`src/rtl/instruction_fetch_decode.sv`:
```
// Instruction fetch and decode front end.
// A PC register addresses an external combinational instruction ROM. The
// returned 9-bit word is captured in an instruction register (IR), along with
// the address it came from. The decode fields are plain slices of the IR.
// Taken branches redirect the PC relative to the branch address. A halt word
// parks the unit in HALTED until start is pulsed again.
//
// state   | meaning
// --------+--------------------------------------------------------------
// IDLE    | out of reset; PC at RESET_PC, nothing fetched, waits for start
// RUN     | one fetch per unstalled cycle; branch and halt acted on from IR
// HALTED  | halt word retired; PC parked at halt address+1, waits for start
module instruction_fetch_decode #(
    parameter logic [7:0] RESET_PC = 8'd0
) (
    input  logic       clock,
    input  logic       reset,
    input  logic       start,
    input  logic       stall,
    input  logic       branch_taken,
    input  logic [7:0] branch_offset,
    input  logic [8:0] instruction,
    output logic [7:0] address,
    output logic       ir_valid,
    output logic [7:0] ir_pc,
    output logic [3:0] opcode,
    output logic [1:0] rs,
    output logic [2:0] rt,
    output logic       sel,
    output logic [3:0] imm,
    output logic       halted
);

    typedef enum logic [1:0] {
        IDLE   = 2'd0,
        RUN    = 2'd1,
        HALTED = 2'd2
    } state_t;

    localparam logic [3:0] OP_BRANCH   = 4'b1100;
    localparam logic [3:0] OP_HALT     = 4'b0111;
    localparam logic [2:0] HALT_RT_TAG = 3'b010;

    state_t     state_q;
    state_t     state_d;
    logic [7:0] pc_q;
    logic [7:0] pc_d;
    logic [8:0] ir_q;
    logic [8:0] ir_d;
    logic [7:0] ir_pc_q;
    logic [7:0] ir_pc_d;
    logic       ir_valid_q;
    logic       ir_valid_d;
    logic       halted_q;

    logic       is_halt;
    logic       is_branch;
    logic [7:0] branch_target;

    // Halt ignores the rs field; branch only counts when the IR is live.
    always_comb begin
        is_halt       = ir_valid_q && (ir_q[8:5] == OP_HALT) && (ir_q[2:0] == HALT_RT_TAG);
        is_branch     = ir_valid_q && (ir_q[8:5] == OP_BRANCH) && branch_taken;
        branch_target = ir_pc_q + branch_offset;
    end

    // Next-state and datapath update: stall beats halt beats branch beats fetch.
    always_comb begin
        state_d    = state_q;
        pc_d       = pc_q;
        ir_d       = ir_q;
        ir_pc_d    = ir_pc_q;
        ir_valid_d = ir_valid_q;

        unique case (state_q)
            IDLE, HALTED: begin
                if (start) begin
                    state_d    = RUN;
                    pc_d       = RESET_PC;
                    ir_valid_d = 1'b0;
                end
            end

            RUN: begin
                if (!stall) begin
                    if (is_halt) begin
                        // PC already points past the halt word; leave it there.
                        state_d    = HALTED;
                        ir_valid_d = 1'b0;
                    end else if (is_branch) begin
                        // The word fetched this cycle is on the wrong path.
                        pc_d       = branch_target;
                        ir_valid_d = 1'b0;
                    end else begin
                        ir_d       = instruction;
                        ir_pc_d    = pc_q;
                        ir_valid_d = 1'b1;
                        pc_d       = pc_q + 8'd1;
                    end
                end
            end

            default: begin
                state_d    = IDLE;
                pc_d       = RESET_PC;
                ir_valid_d = 1'b0;
            end
        endcase
    end

    // State and datapath registers with synchronous reset.
    always_ff @(posedge clock) begin
        if (reset) begin
            state_q    <= IDLE;
            pc_q       <= RESET_PC;
            ir_q       <= 9'b0;
            ir_pc_q    <= 8'd0;
            ir_valid_q <= 1'b0;
            halted_q   <= 1'b0;
        end else begin
            state_q    <= state_d;
            pc_q       <= pc_d;
            ir_q       <= ir_d;
            ir_pc_q    <= ir_pc_d;
            ir_valid_q <= ir_valid_d;
            halted_q   <= (state_d == HALTED);
        end
    end

    // Outputs come straight from registers; decode fields are IR slices.
    always_comb begin
        address  = pc_q;
        ir_valid = ir_valid_q;
        ir_pc    = ir_pc_q;
        halted   = halted_q;
        opcode   = ir_q[8:5];
        rs       = ir_q[4:3];
        rt       = ir_q[2:0];
        sel      = ir_q[4];
        imm      = ir_q[3:0];
    end

endmodule

```
`config.mk`:
```
export PLATFORM = ihp-sg13g2
export DESIGN_NAME = instruction_fetch_decode
export DESIGN_NICKNAME = d
export VERILOG_FILES = /design/src/rtl/instruction_fetch_decode.sv
export SDC_FILE = /design/constraint.sdc
export NUM_CORES = 1
export LEC_CHECK = 0
export BUFFER_PORTS_ARGS = -buffer_cell sg13g2_buf_2
export CORE_MARGIN = 35
export CORE_UTILIZATION = 57
export CTS_BUF_LIST = sg13g2_buf_8 sg13g2_buf_16
export CTS_CLUSTER_DIAMETER = 200
export DETAILED_ROUTE_END_ITERATION = 12
export PLACE_DENSITY_LB_ADDON = 0.25
export SYNTH_ARGS = -nofsm -noshare
export SYNTH_HDL_FRONTEND = slang
export SYNTH_SLANG_ARGS = --single-unit
```
`constraint.sdc`:
```
create_clock -name clock -period 2 [get_ports clock]
set_input_delay 0.2 -clock clock [delete_from_list [all_inputs] [get_ports clock]]
set_output_delay 0.2 -clock clock [all_outputs]
set_load 0.005 [all_outputs]
```
---- Word-level counts from Yosys, hierarchy flattened ----
Cells that the tools add are included.
word-level totals
  register bits ........................... 29
  input port bits ......................... 22
  output and inout bits ................... 32
  logic and storage cells ................. 43
operators by class
  $add $sub $neg .......................... 2
  equal/unequal tests ..................... 9
  muxes and demuxes ....................... 14
  bitwise operators ....................... 3
  reductions and logical operators ........ 9
operators by type and width
  cell                   number
  $mux W8                4
  $pmux W8 S2            1
  $add A8 B1 Y8 const B  1
  $add A8 B8 Y8          1
  $mux W2                3
  $ne A2 B2 Y1 const B   3
  $eq A2 B2 Y1 const B   2
  $eq A4 B3 Y1 const B   1
  $eq A4 B4 Y1 const B   1
  $logic_and A1 B1 Y1    4
  $mux W1                4
  $pmux W2 S2            1
  $reduce_and A4 Y1      1
  $eq A3 B2 Y1 const B   1
  $not A1 Y1             3
  $reduce_and A3 Y1      1
  $eq A2 B1 Y1 const B   1
  $logic_not A2 Y1       1
  $pmux W1 S2            1
  $reduce_and A2 Y1      1
  $reduce_or A2 Y1       1

---- Longest topological paths before layout ----
Gate-level depths: netlist of the first run.
  word-level depth ........................ 7
  depth in mapped cells ................... 8
  depth with buffers taken out ............ 7

---- Worst setup path after synthesis of the first run ----
OpenSTA, ideal clock, no wires.
  kind .................................... reg-to-reg
  start point ............................. register ir_pc_q[1] (netlist: ir_pc[1])
  end point ............................... register pc_q[7] (netlist: address[7])
  library setup time ...................... 0.138 ns
  arrival ................................. 1.105 ns
  required time ........................... 1.862 ns
  setup slack ............................. 0.757 ns
  stages on the path, launching flop included .. 8
  period minus slack after synthesis ...... 1.243 ns
  path through ............................ dfrbpq_1 a22oi_1 or4_1 a221oi_1 nor3_1 o21ai_1 xnor2_1 a221oi_1
on the way
  longest elaborated chain between the ends .. 5
RTL lines
  what                      RTL line  RTL
  start: declaration        50        logic [7:0] ir_pc_q;
  start signal: assignment  124       ir_pc_q <= ir_pc_d;
  $add A8 B8 Y8             64        branch_target = ir_pc_q + branch_offset;
  $mux W8                   90        end else if (is_branch) begin
  $mux W8                   86        if (is_halt) begin
  $mux W8                   85        if (!stall) begin
  $pmux W8 S2               75        unique case (state_q)
  end signal: assignment    122       pc_q <= pc_d;
  end: declaration          46        logic [7:0] pc_q;
No other way between the ends. The select of a mux whose other input is x is not followed.
A chain may end at the register's enable or synchronous reset.

---- Worst setup path after layout of the first run ----
  start point ............................. register ir_valid_q (netlist: ir_valid)
  end point ............................... register pc_q[6] (netlist: address[6])
on the way
  longest elaborated chain between the ends .. 6
RTL lines
  what                              RTL line  RTL
  start: declaration                52        logic ir_valid_q;
  start signal: assignment          125       ir_valid_q <= ir_valid_d;
  $logic_and A1 B1 Y1 (2 in a row)  63        is_branch = ir_valid_q && (ir_q[8:5] == OP_BRANCH) && branch_taken;
  $mux W8                           90
  $mux W8                           86
  $mux W8                           85
  $pmux W8 S2                       75
Several ways; a longest one is shown, not always the timed one. The select of a mux whose other input is x is not followed.

==> summary.txt, run 1 <==
Status
  • Status: completed

Logic synthesis
  • Netlist cell types: 30
  • Mapped cell area: 3155 um2
  • Compound-gate portion of the synthesized area: 18.39%
  • Average size of a mapped cell: 14.21 um2
  • Yosys reg bits: 28
  • Mux cell area share after synthesis: 0.5751%
  • Top cells by area, synth: dfrbpq_1 43%, nand2_1 12%, a21oi_1 7.5%, o21ai_1 4.6%, xnor2_1 4.1%
  • Post-synth top area share: 43.48%
  • Synth Instances: 222
  • Area share of xor/xnor cells in the synthesized design: 6.441%
  • Simple-gate share of the synthesized area: 26.22%
  • Synth warn: 1
  • Largest area contributor in the netlist: dfrbpq_1
  • Sequential area share after synthesis: 43.48%
  • Largest family of logic cells by synthesized area: simple AND/OR/NAND/NOR gates

GRT
  • First-pass GRT wire length: 11640 um
  • Antenna violations before repair: 0
  • Congestion Overflow GR: 0
  • GR Util All Layers: 4.873%
  • Vias in the first global route: 1725
  • Largest net degree at the start of global routing: 9

Route
  • Vias/cell: 5.742
  • DR pass1 iterations: 4
  • Drt drc: 0
  • Drt total wl: 7654 um
  • Final ANT Viol Nets: 0
  • Via count: 1734
  • Drt wl/cell: 25.34 um
  • 1st-iter DRT viols: 118

Critical path
  • Crit path top cell by count: nand2_1
  • Kind of critical path: flip-flop to flip-flop
  • Max stage delay on crit path: 310 ps
  • CP arrival: 1530 ps
  • Worst setup SP type: flip-flop
  • Crit path cell chain: and2_1 > nand4_1 > nand2_1 > buf_1 > o21ai_1 > nand2_1 > a221oi_1
  • Critical Path End Type: flip-flop
  • CP required: 2010 ps
  • CP Max Fanout: 8
  • Slowest-stage cell, CP: nand4_1

Timing
  • Final min period: 1523 ps
  • Relative slew slack: 86.85%
  • Fmax achieved: 656.5 MHz
  • RSZ-0062 raised after global routing: false
  • Setup TNS: 0 ps
  • Max Slew Vio Count: 0
  • Clock Skew: 1.456 ps
  • Pins over their fanout limit: 0
  • Worst Tran Pin Value: 329.6 ps
  • Final hold vios: 0
  • Setup ws final: 476.9 ps
  • Final cycle utilization of the critical path: 76.16%
  • Final setup vio count: 0

Power and ir drop
  • Leak: 89.22 nW
  • VDD IR max: 3817 uV
  • Pwr/cell area: 302.8 nW/um2

Floorplan
  • Tap cell count: 0
  • DIE HEIGHT: 144.4 um
  • Top-level I/O count: 54
  • Core area: 5030 um2
  • Die width: 144.4 um
  • Die area: 20850 um2
  • Initial core utilization: 62.73%
  • Row cnt: 18

Cells and area
  • # diodes: 0
  • Most frequent cells in the layout: 53 x buf_2, 51 x nand2_1, 28 x dfrbpq_1, 28 x tiehi, 26 x a21oi_1
  • Util after Layout: 77.71%
  • Synth-to-layout area growth: 23.86%
  • Post-Layout Inst Area: 3908 um2
  • Layout cell share with drive strength beyond 1: 20.20%
  • Final nets: 326
  • Commonest non-fill, non-tap cell in the layout: buf_2

Clock network
  • Worst skew pair latency: 140 ps
  • TritonCTS clock tree: done
  • Total CTS buffers: 5
  • Post-CTS Setup Bufs: 0
  • H-tree levels: 2
  • CTS Root Cell: buf_8
  • Max clock buf depth: 2
  • CTS Sinks: 28
  • CTS Hold Bufs: 0
  • Post_cts resized: 0
  • Clock slew at reported path FFs: 30 ps

Place
  • Port buffer count: 53
  • Dpl hpwl: 6255 um
  • Routability Congestion: 0.5038
  • Placed cell areas: 3790 um2
  • Dpl ws: 500.5 ps

Run
  • MaxCap Viol Count: 0

Hold path
  • Hold Path Class: input port to flip-flop
-- cell usage after synthesis --
master    instances
buf_1            12
mux2_1            1
a21o_1            2
nand2_1          51
or2_2             1
xnor2_1           9
nand2b_1          2
nor3_1            3
xor2_1            5
tiehi             1
nand3b_1          2
nor2_1           17
a22oi_1           8
o21ai_1          16
or2_1             2
or4_1             1
nor4_2            1
nor2b_1           5
inv_1             6
nand4_1           2
and3_1            1
nand3_1           2
buf_2             3
a21oi_1          26
nor4_1            1
and2_1            5
or3_2             1
a221oi_1          6
dfrbpq_1         28
and4_1            2
-- state kept, by name, indices dropped and copies added (netlist names) --
signal,flops
halted,1
ir_q,9
ir_pc,8
address,8
state_q,1
ir_valid,1
-- metrics by stage --
step                      hold slack (ps)  cells  power (mW)
after global placement              299.1    297      0.8775
after detailed placement            307.7    297      0.8794
final                               224.3    302       1.183
after global routing                223.7    302       1.219
after floorplan                     293.1    249      0.8378
after CTS                           218.6    302       1.187
-- cell families after synthesis --
| kind of cell | after synthesis |
|---|---|
| AOI/OAI and AO/OA | 58 |
| xor gates and xnor gates | 14 |
| buffers and inverters | 21 |
| DFF | 28 |
| muxes | 1 |
| other | 1 |
| and+or+nand+nor | 99 |
-- routing by layer --
layer	wire, um	share of wire (%)	GRT usage [%]	up-vias
Metal5	0	0	0	-
Metal4	340	4.4	0	0
Metal3	2903	38	6.645	65
Metal2	4410	58	13.59	759
Metal1	-	-	-	910
-- worst max-delay path: cells and delay by family, from the launching register on --
kind,cells,cell delay (ps)
flip-flops,1,210
AO/OA/AOI/OAI,2,180
buffers and inverters,1,240
AND/OR/NAND/NOR,4,770
-- path summary, 6_finish.rpt --
| kind | start | endpoint | slack, ps | depth (start not counted) |
|---|---|---|---|---|
| min | reset | ir_q[1]$_SDFFE_PP0P_ | 220 | 2 |
| min reg2reg | ir_q[4]$_SDFFE_PP0P_ | ir_q[4]$_SDFFE_PP0P_ | 310 | 2 |
| max | ir_valid$_SDFFE_PP0P_ | address[6]$_SDFFE_PP0P_ | 480 | 7 |
| max reg2reg | ir_valid$_SDFFE_PP0P_ | address[6]$_SDFFE_PP0P_ | 480 | 7 |
-- where the power goes --
| part | switching [mW] | internal, mW |
|---|---|---|
| Clock | 0.125 | 0.185 |
| Combinational | 0.0568 | 0.0389 |
| Sequential | 0.00668 | 0.772 |
-- layout make-up --
cell class / count / area, um2
Clock buffer: 5 / 117.9
Fill cell: 238 / 1121
Inverter: 6 / 32.66
Multi-Input combinational cell: 172 / 1629
Sequential cell: 28 / 1372
Tie cell: 28 / 203.2
Timing Repair Buffer: 63 / 553.4
(Power assumes the default switching activity.)
==> run 2, diff against run 1 <==
--- a/config.mk
+++ b/config.mk
@@ -5,9 +5,10 @@
 export SDC_FILE = /design/constraint.sdc
 export NUM_CORES = 1
 export LEC_CHECK = 0
+export ABC_AREA = 1
 export BUFFER_PORTS_ARGS = -buffer_cell sg13g2_buf_2
 export CORE_MARGIN = 35
-export CORE_UTILIZATION = 57
+export CORE_UTILIZATION = 52
 export CTS_BUF_LIST = sg13g2_buf_8 sg13g2_buf_16
 export CTS_CLUSTER_DIAMETER = 200
 export DETAILED_ROUTE_END_ITERATION = 12
==> constraint.sdc (replaced) <==
create_clock -name clock -period 1.45 [get_ports clock]
set_input_delay 0.145 -clock clock [delete_from_list [all_inputs] [get_ports clock]]
set_output_delay 0.145 -clock clock [all_outputs]
set_load 0.005 [all_outputs]
==> summary.txt, run 2 <==
GRT
  • GR Util All Layers: 4.278% (-0.60 points)
  • Vias in the first global route: 1557 (-9.7%)
  • Congestion Overflow GR: 0 (unchanged)
  • Largest net degree at the start of global routing: 9 (unchanged)
  • First-pass GRT wire length: 10300 um (-12%)
  • Antenna violations before repair: 0 (unchanged)

Timing
  • Final setup vio count: 0 (unchanged)
  • Final Hold Slack: 155.5 ps (-68.73 ps)
  • Final hold vios: 0 (unchanged)
  • Fmax achieved: 763.0 MHz (+16%)
  • Max Slew Vio Count: 0 (unchanged)
  • Pins over their fanout limit: 0 (unchanged)
  • Setup TNS: 0 ps (unchanged)
  • Worst Tran Pin Value: 223.7 ps (-106.0 ps)
  • Final min period: 1311 ps (-212.5 ps)
  • Final cycle utilization of the critical path: 90.39% (+14 points)
  • RSZ-0062 raised after global routing: false
  • Relative slew slack: 91.08% (+4.2 points)
  • Clock Skew: 2.433 ps (+0.9765 ps)

Cells and area
  • Max FFs per register: 9 (unchanged)
  • Commonest non-fill, non-tap cell in the layout: buf_2
  • # diodes: 0 (unchanged)
  • Synth-to-layout area growth: 26.47%
  • Layout cell share with drive strength beyond 1: 26.10% (+5.9 points)
  • Largest Register: ir_q
  • Final nets: 319 (-2.1%)
  • Most frequent cells in the layout: 54 x buf_2, 35 x a21oi_1, 28 x dfrbpq_1, 28 x tiehi
  • Util after Layout: 69.19% (-8.5 points)
  • Fill count: 291 (+22%)

Route
  • Vias/cell: 5.017 (-13%)
  • Routed wl Metal3: 2867 um (-1.2%)
  • Final ANT Viol Nets: 0 (unchanged)
  • Drt wl/cell: 22.67 um (-11%)
  • Wl on Metal2: 3733 um (-15%)
  • 1st-iter DRT viols: 80 (-32%)
  • Drt drc: 0 (unchanged)
  • Drt total wl: 6689 um (-13%)
  • Via count: 1480 (-15%)
  • DR pass1 iterations: 4 (unchanged)
  • WL Metal4: 87 um (-74%)

Run
  • MaxCap Viol Count: 0 (unchanged)

Floorplan
  • Row cnt: 19 (+1)
  • Die area: 21160 um2 (+1.5%)
  • Tap cell count: 0 (unchanged)
  • Die width: 145.5 um (+0.73%)
  • Initial core utilization: 54.71% (-8.0 points)
  • DIE HEIGHT: 145.5 um (+0.73%)
  • Top-level I/O count: 54 (unchanged)
  • Core area: 5412 um2 (+7.6%)

Logic synthesis
  • Sequential area share after synthesis: 46.32% (+2.8 points)
  • Average size of a mapped cell: 14.03 um2 (-1.3%)
  • Synth Instances: 211 (-5.0%)
  • Top cells by area, synth: dfrbpq_1 46%, a21oi_1 11%, o21ai_1 8.0%, nand2_1 5.4%, inv_1 4.8%
  • Largest area contributor in the netlist: dfrbpq_1
  • Mapped cell area: 2961 um2 (-6.2%)
  • Top FF cell, synth: dfrbpq_1
  • Most common cell in the synthesized netlist: a21oi_1
  • Post-synth top area share: 46.32% (+2.8 points)
  • Netlist cell types: 25 (-17%)
  • Yosys reg bits: 28 (unchanged)
  • Synth warn: 1 (unchanged)
  • Top cells by count, synth: 35 x a21oi_1, 28 x dfrbpq_1, 26 x inv_1, 26 x o21ai_1, 22 x nand2_1

Critical path
  • Critical Path End Type: flip-flop
  • CP required: 1470 ps (-540 ps)
  • CP arrival: 1330 ps (-200 ps)
  • Reg2Reg Setup Slack: 140 ps (-340 ps)
  • Kind of critical path: flip-flop to flip-flop
  • CP Max Fanout: 4 (-4)
  • Worst setup SP type: flip-flop

Power and ir drop
  • Pwr/cell area: 474.3 nW/um2 (+57%)
  • VDD IR max: 3149 uV (-17%)
  • Leak: 120.5 nW (+35%)
  • Total Power: 1.776 mW (+50%)

Hold path
  • Hold Path Class: input port to flip-flop

Status
  • Status: completed

Clock network
  • Post_cts resized: 0 (unchanged)
  • CTS Sinks: 28 (unchanged)
  • Post-CTS Setup Bufs: 0 (unchanged)
  • Worst skew pair latency: 140 ps (about the same)
  • Total CTS buffers: 5 (unchanged)
  • H-tree levels: 2 (unchanged)
  • CTS Hold Bufs: 0 (unchanged)
  • Max clock buf depth: 2 (unchanged)
  • Clock slew at reported path FFs: 30 ps (about the same)
  • CTS Root Cell: buf_8
  • TritonCTS clock tree: done

Place
  • Port buffer count: 53 (unchanged)
  • Routability Congestion: 0.5237 (+3.9%)
  • Dpl hpwl: 5673 um (-9.3%)
run 2: cell types whose count changed after synthesis, moves of 7 or more:
cell / delta
nand2_1: -29
inv_1: +20
nand2_2: +13
o21ai_1: +10
a21oi_1: +9
nor2_1: -7
xnor2_1: -7
run 2: worst paths after layout:
kind / startpoint / to / depth (start not counted)
worst max-delay path: ir_pc[0]$_SDFFE_PP0P_ / address[6]$_SDFFE_PP0P_ / 14
worst min-delay path: reset / state_q[0]$_SDFF_PP0_ / 2
worst max register to register: ir_pc[0]$_SDFFE_PP0P_ / address[6]$_SDFFE_PP0P_ / 14
worst min register to register: ir_q[1]$_SDFFE_PP0P_ / ir_q[1]$_SDFFE_PP0P_ / 2
run 2: stage by stage:
step           instances  setup slack [ps]  cell area [um2]
2_1_floorplan        238             285.1             3157
3_3_place_gp         290             198.3             3627
3_5_place_dp         290             154.7             3627
4_1_cts              295             144.4             3745
5_1_grt              295             6.626             3745
6_report             295             139.4             3745
run 2: critical path, stage by stage, from the launching register on:
cell and delay (ps):
dfrbpq_1 220, nand2_2 80, o21ai_1 150, nand2_2 80, nand2_2 50, nand2_2 50
nand2_2 40, nand2_2 60, nand2_2 50, nand2_2 60, nand2_2 40, nand2_2 70
a21oi_1 100, nand3b_1 90, a21oi_1 50
run 2: cells by family (layout without fill, tap and decap cells):
family	Yosys count	after routing	share of synthesized area, %
and+or+nand+nor	72	72	21.94
AOI/OAI and AO/OA	64	64	19.91
buffers and inverters	39	96	8.150
DFF	28	28	46.32
xor gates and xnor gates	7	7	3.431
other	1	28	0.2451
run 2: final cells by class:
cell class	count	area, um2	share of cell area (%)
clock buffers	5	117.9	3.149
inverters	28	156.0	4.167
multi-input cells	143	1341	35.80
flip-flops and latches	28	1372	36.63
tie cells	28	203.2	5.426
repair buffers	63	555.2	14.83
run 2: metal layers:
| layer | part of all wire [%] | vias up | GRT usage (%) |
|---|---|---|---|
| Metal1 | - | 851 | - |
| Metal2 | 56 | 620 | 10.81 |
| Metal3 | 43 | 9 | 6.705 |
| Metal4 | 1.3 | 0 | 0 |
| Metal5 | 0 | - | 0 |
run 2: power by group:
group	internal [mW]	total (mW)	switching, mW
combinational	0.0958	0.217	0.121
sequential	1.11	1.13	0.0271
clock	0.255	0.425	0.171
==> run 3, diff against run 2 <==
--- a/config.mk
+++ b/config.mk
@@ -9,7 +9,6 @@
 export BUFFER_PORTS_ARGS = -buffer_cell sg13g2_buf_2
 export CORE_MARGIN = 35
 export CORE_UTILIZATION = 52
-export CTS_BUF_LIST = sg13g2_buf_8 sg13g2_buf_16
 export CTS_CLUSTER_DIAMETER = 200
 export DETAILED_ROUTE_END_ITERATION = 12
 export PLACE_DENSITY_LB_ADDON = 0.25
==> summary.txt, run 3 (same netlist as run 2, synthesis figures left out) <==
Cells and area
  • Layout cell share with drive strength beyond 1: 26.10% (unchanged)
  • Final nets: 319 (unchanged)
  • Max FFs per register: 9 (unchanged)
  • Most frequent cells in the layout: 54 x buf_2, 35 x a21oi_1, 28 x dfrbpq_1, 28 x tiehi
  • Post-Layout Cell Count: 295 (unchanged)
  • Synth-to-layout area growth: 24.94%
  • Largest Register: ir_q
  • # diodes: 0 (unchanged)
  • Commonest non-fill, non-tap cell in the layout: buf_2

Power and ir drop
  • VDD IR max: 2058 uV (-35%)
  • Leak: 120.7 nW (+0.17%)
  • Pwr/cell area: 438.7 nW/um2 (-7.5%)

Timing
  • RSZ-0062 raised after global routing: false
  • Max Slew Vio Count: 0 (unchanged)
  • Final setup vio count: 0 (unchanged)
  • Relative slew slack: 91.17% (about the same)
  • Clock Skew: 5.554 ps (+3.122 ps)
  • Fmax achieved: 762.3 MHz (about the same)
  • Final hold vios: 0 (unchanged)
  • Final cycle utilization of the critical path: 90.47% (about the same)
  • Pins over their fanout limit: 0 (unchanged)
  • Final min period: 1312 ps (+1.180 ps)
  • Setup TNS: 0 ps (unchanged)
  • Worst Tran Pin Value: 221.4 ps (-2.272 ps)

Floorplan
  • Top-level I/O count: 54 (unchanged)
  • Row cnt: 19 (unchanged)
  • Die area: 21160 um2 (unchanged)
  • Core area: 5412 um2 (unchanged)
  • Initial core utilization: 54.71% (unchanged)
  • DIE HEIGHT: 145.5 um (unchanged)
  • Tap cell count: 0 (unchanged)
  • Die width: 145.5 um (unchanged)

Route
  • Drt total wl: 6640 um (-0.73%)
  • Drt wl/cell: 22.51 um (-0.73%)
  • Via count: 1485 (+0.34%)
  • Final ANT Viol Nets: 0 (unchanged)
  • Drt drc: 0 (unchanged)
  • DR pass1 iterations: 4 (unchanged)
  • 1st-iter DRT viols: 78 (-2.5%)
  • Vias/cell: 5.034 (+0.34%)

Clock network
  • TritonCTS clock tree: done
  • Clock slew at reported path FFs: 50 ps (+20 ps)
  • Max clock buf depth: 2 (unchanged)
  • Total CTS buffers: 5 (unchanged)
  • CTS Hold Bufs: 0 (unchanged)
  • CTS Root Cell: buf_4
  • H-tree levels: 2 (unchanged)
  • Worst skew pair latency: 190 ps (+50 ps)
  • Post_cts resized: 0 (unchanged)
  • Post-CTS Setup Bufs: 0 (unchanged)
  • CTS Sinks: 28 (unchanged)

GRT
  • Congestion Overflow GR: 0 (unchanged)
  • Vias in the first global route: 1565 (+0.51%)
  • Largest net degree at the start of global routing: 9 (unchanged)
  • GR Util All Layers: 4.268% (-0.0092 points)
  • Antenna violations before repair: 0 (unchanged)
  • First-pass GRT wire length: 10250 um (-0.43%)

Critical path
  • Reg2Reg Setup Slack: 140 ps (about the same)
  • RR Endpoint: address[6]$_SDFFE_PP0P_
  • CP Max Fanout: 4 (unchanged)
  • Max stage delay on crit path: 220 ps (about the same)
  • Crit path top cell by count: nand2_2
  • Critical Path End Type: flip-flop
  • Slowest-stage cell, CP: dfrbpq_1
  • Crit path cell chain: nand2_2 > o21ai_1 > nand2_2 > nand2_2 > nand2_2 > nand2_2 > nand2_2 > nand2_2 > nand2_2 > nand2_2 > nand2_2 > a21oi_1 > nand3b_1 > a21oi_1
  • Kind of critical path: flip-flop to flip-flop
  • CP arrival: 1390 ps (+60 ps)
  • Worst setup SP type: flip-flop
  • Launch point of the worst reg-to-reg path: ir_pc[0]$_SDFFE_PP0P_
  • R2r worst-path depth: 14 (unchanged)
  • CP required: 1520 ps (+50 ps)

Run
  • MaxCap Viol Count: 0 (unchanged)

Place
  • Routability Congestion: 0.5237 (unchanged)
  • Dpl hpwl: 5673 um (unchanged)
  • Port buffer count: 53 (unchanged)
  • DP Cell Count: 290 (unchanged)

Hold path
  • Hold path startpoint: reset
  • Worst hold path depth: 2 (unchanged)
  • Worst Hold End: ir_valid$_SDFFE_PP0P_
  • Hold Path Class: input port to flip-flop

Status
  • Status: completed
run 3: cell count changes in the layout (fill, tap and decap cells not counted):
cell	before	now
buf_8	5	0
buf_4	0	5
run 3: stage by stage:
| stage | power [mW] | instance area [um2] | util (%) | worst slack, ps | hold slack [ps] |
|---|---|---|---|---|---|
| final | 1.623 | 3700 | 68.35 | 138.2 | 104.8 |
| after global routing | 1.687 | 3700 | 68.35 | 10.81 | 102.6 |
| after CTS | 1.636 | 3700 | 68.35 | 144.2 | 100.8 |
| after detailed placement | 1.363 | 3627 | 67.01 | 154.7 | 308.1 |
| after global placement | 1.358 | 3627 | 67.01 | 198.3 | 301.8 |
| after floorplan | 1.265 | 3157 | - | 285.1 | 194.9 |
run 3: power by group:
group | switching [mW] | total [mW] | internal, mW
sequential | 0.0272 | 1.13 | 1.10
combinational | 0.121 | 0.217 | 0.0958
clock | 0.149 | 0.277 | 0.128
total | 0.298 | 1.62 | 1.33
run 3: metal layers:
layer / part of all wire (%) / wire, um / vias to the layer above / global-route usage (%)
Metal5: 0 / 0 / - / 0
Metal4: 1.6 / 107 / 0 / 0
Metal3: 43 / 2862 / 9 / 6.770
Metal2: 55 / 3670 / 627 / 10.69
Metal1: - / - / 849 / -
run 3: cell type report:
cell class	count	area, um2
Multi-Input combinational cell	143	1341
Fill cell	298	1713
Inverter	28	156.0
Sequential cell	28	1372
Clock buffer	5	72.58
Tie cell	28	203.2
Timing Repair Buffer	63	555.2
run 3: worst max-delay path by stage:
stage | start | endpoint | slack, ps | depth (start not counted)
final | ir_pc[0]$_SDFFE_PP0P_ | address[6]$_SDFFE_PP0P_ | 140 | 14
after global placement | address[0]$_SDFFE_PP0P_ | address[7]$_SDFFE_PP0P_ | 200 | 10
after CTS | ir_pc[0]$_SDFFE_PP0P_ | address[6]$_SDFFE_PP0P_ | 140 | 14
after detailed placement | ir_pc[0]$_SDFFE_PP0P_ | address[6]$_SDFFE_PP0P_ | 150 | 14
after global routing | state_q[0]$_SDFF_PP0_ | ir_q[3]$_SDFFE_PP0P_ | 10 | 8
after floorplan | ir_pc[0]$_SDFFE_PP0P_ | address[7]$_SDFFE_PP0P_ | 290 | 15
run 3: critical path, delay by kind of cell (launching register included):
| family | cells | cell delay [ps] |
|---|---|---|
| compound gates | 3 | 300 |
| flops | 1 | 220 |
| simple gates | 11 | 680 |
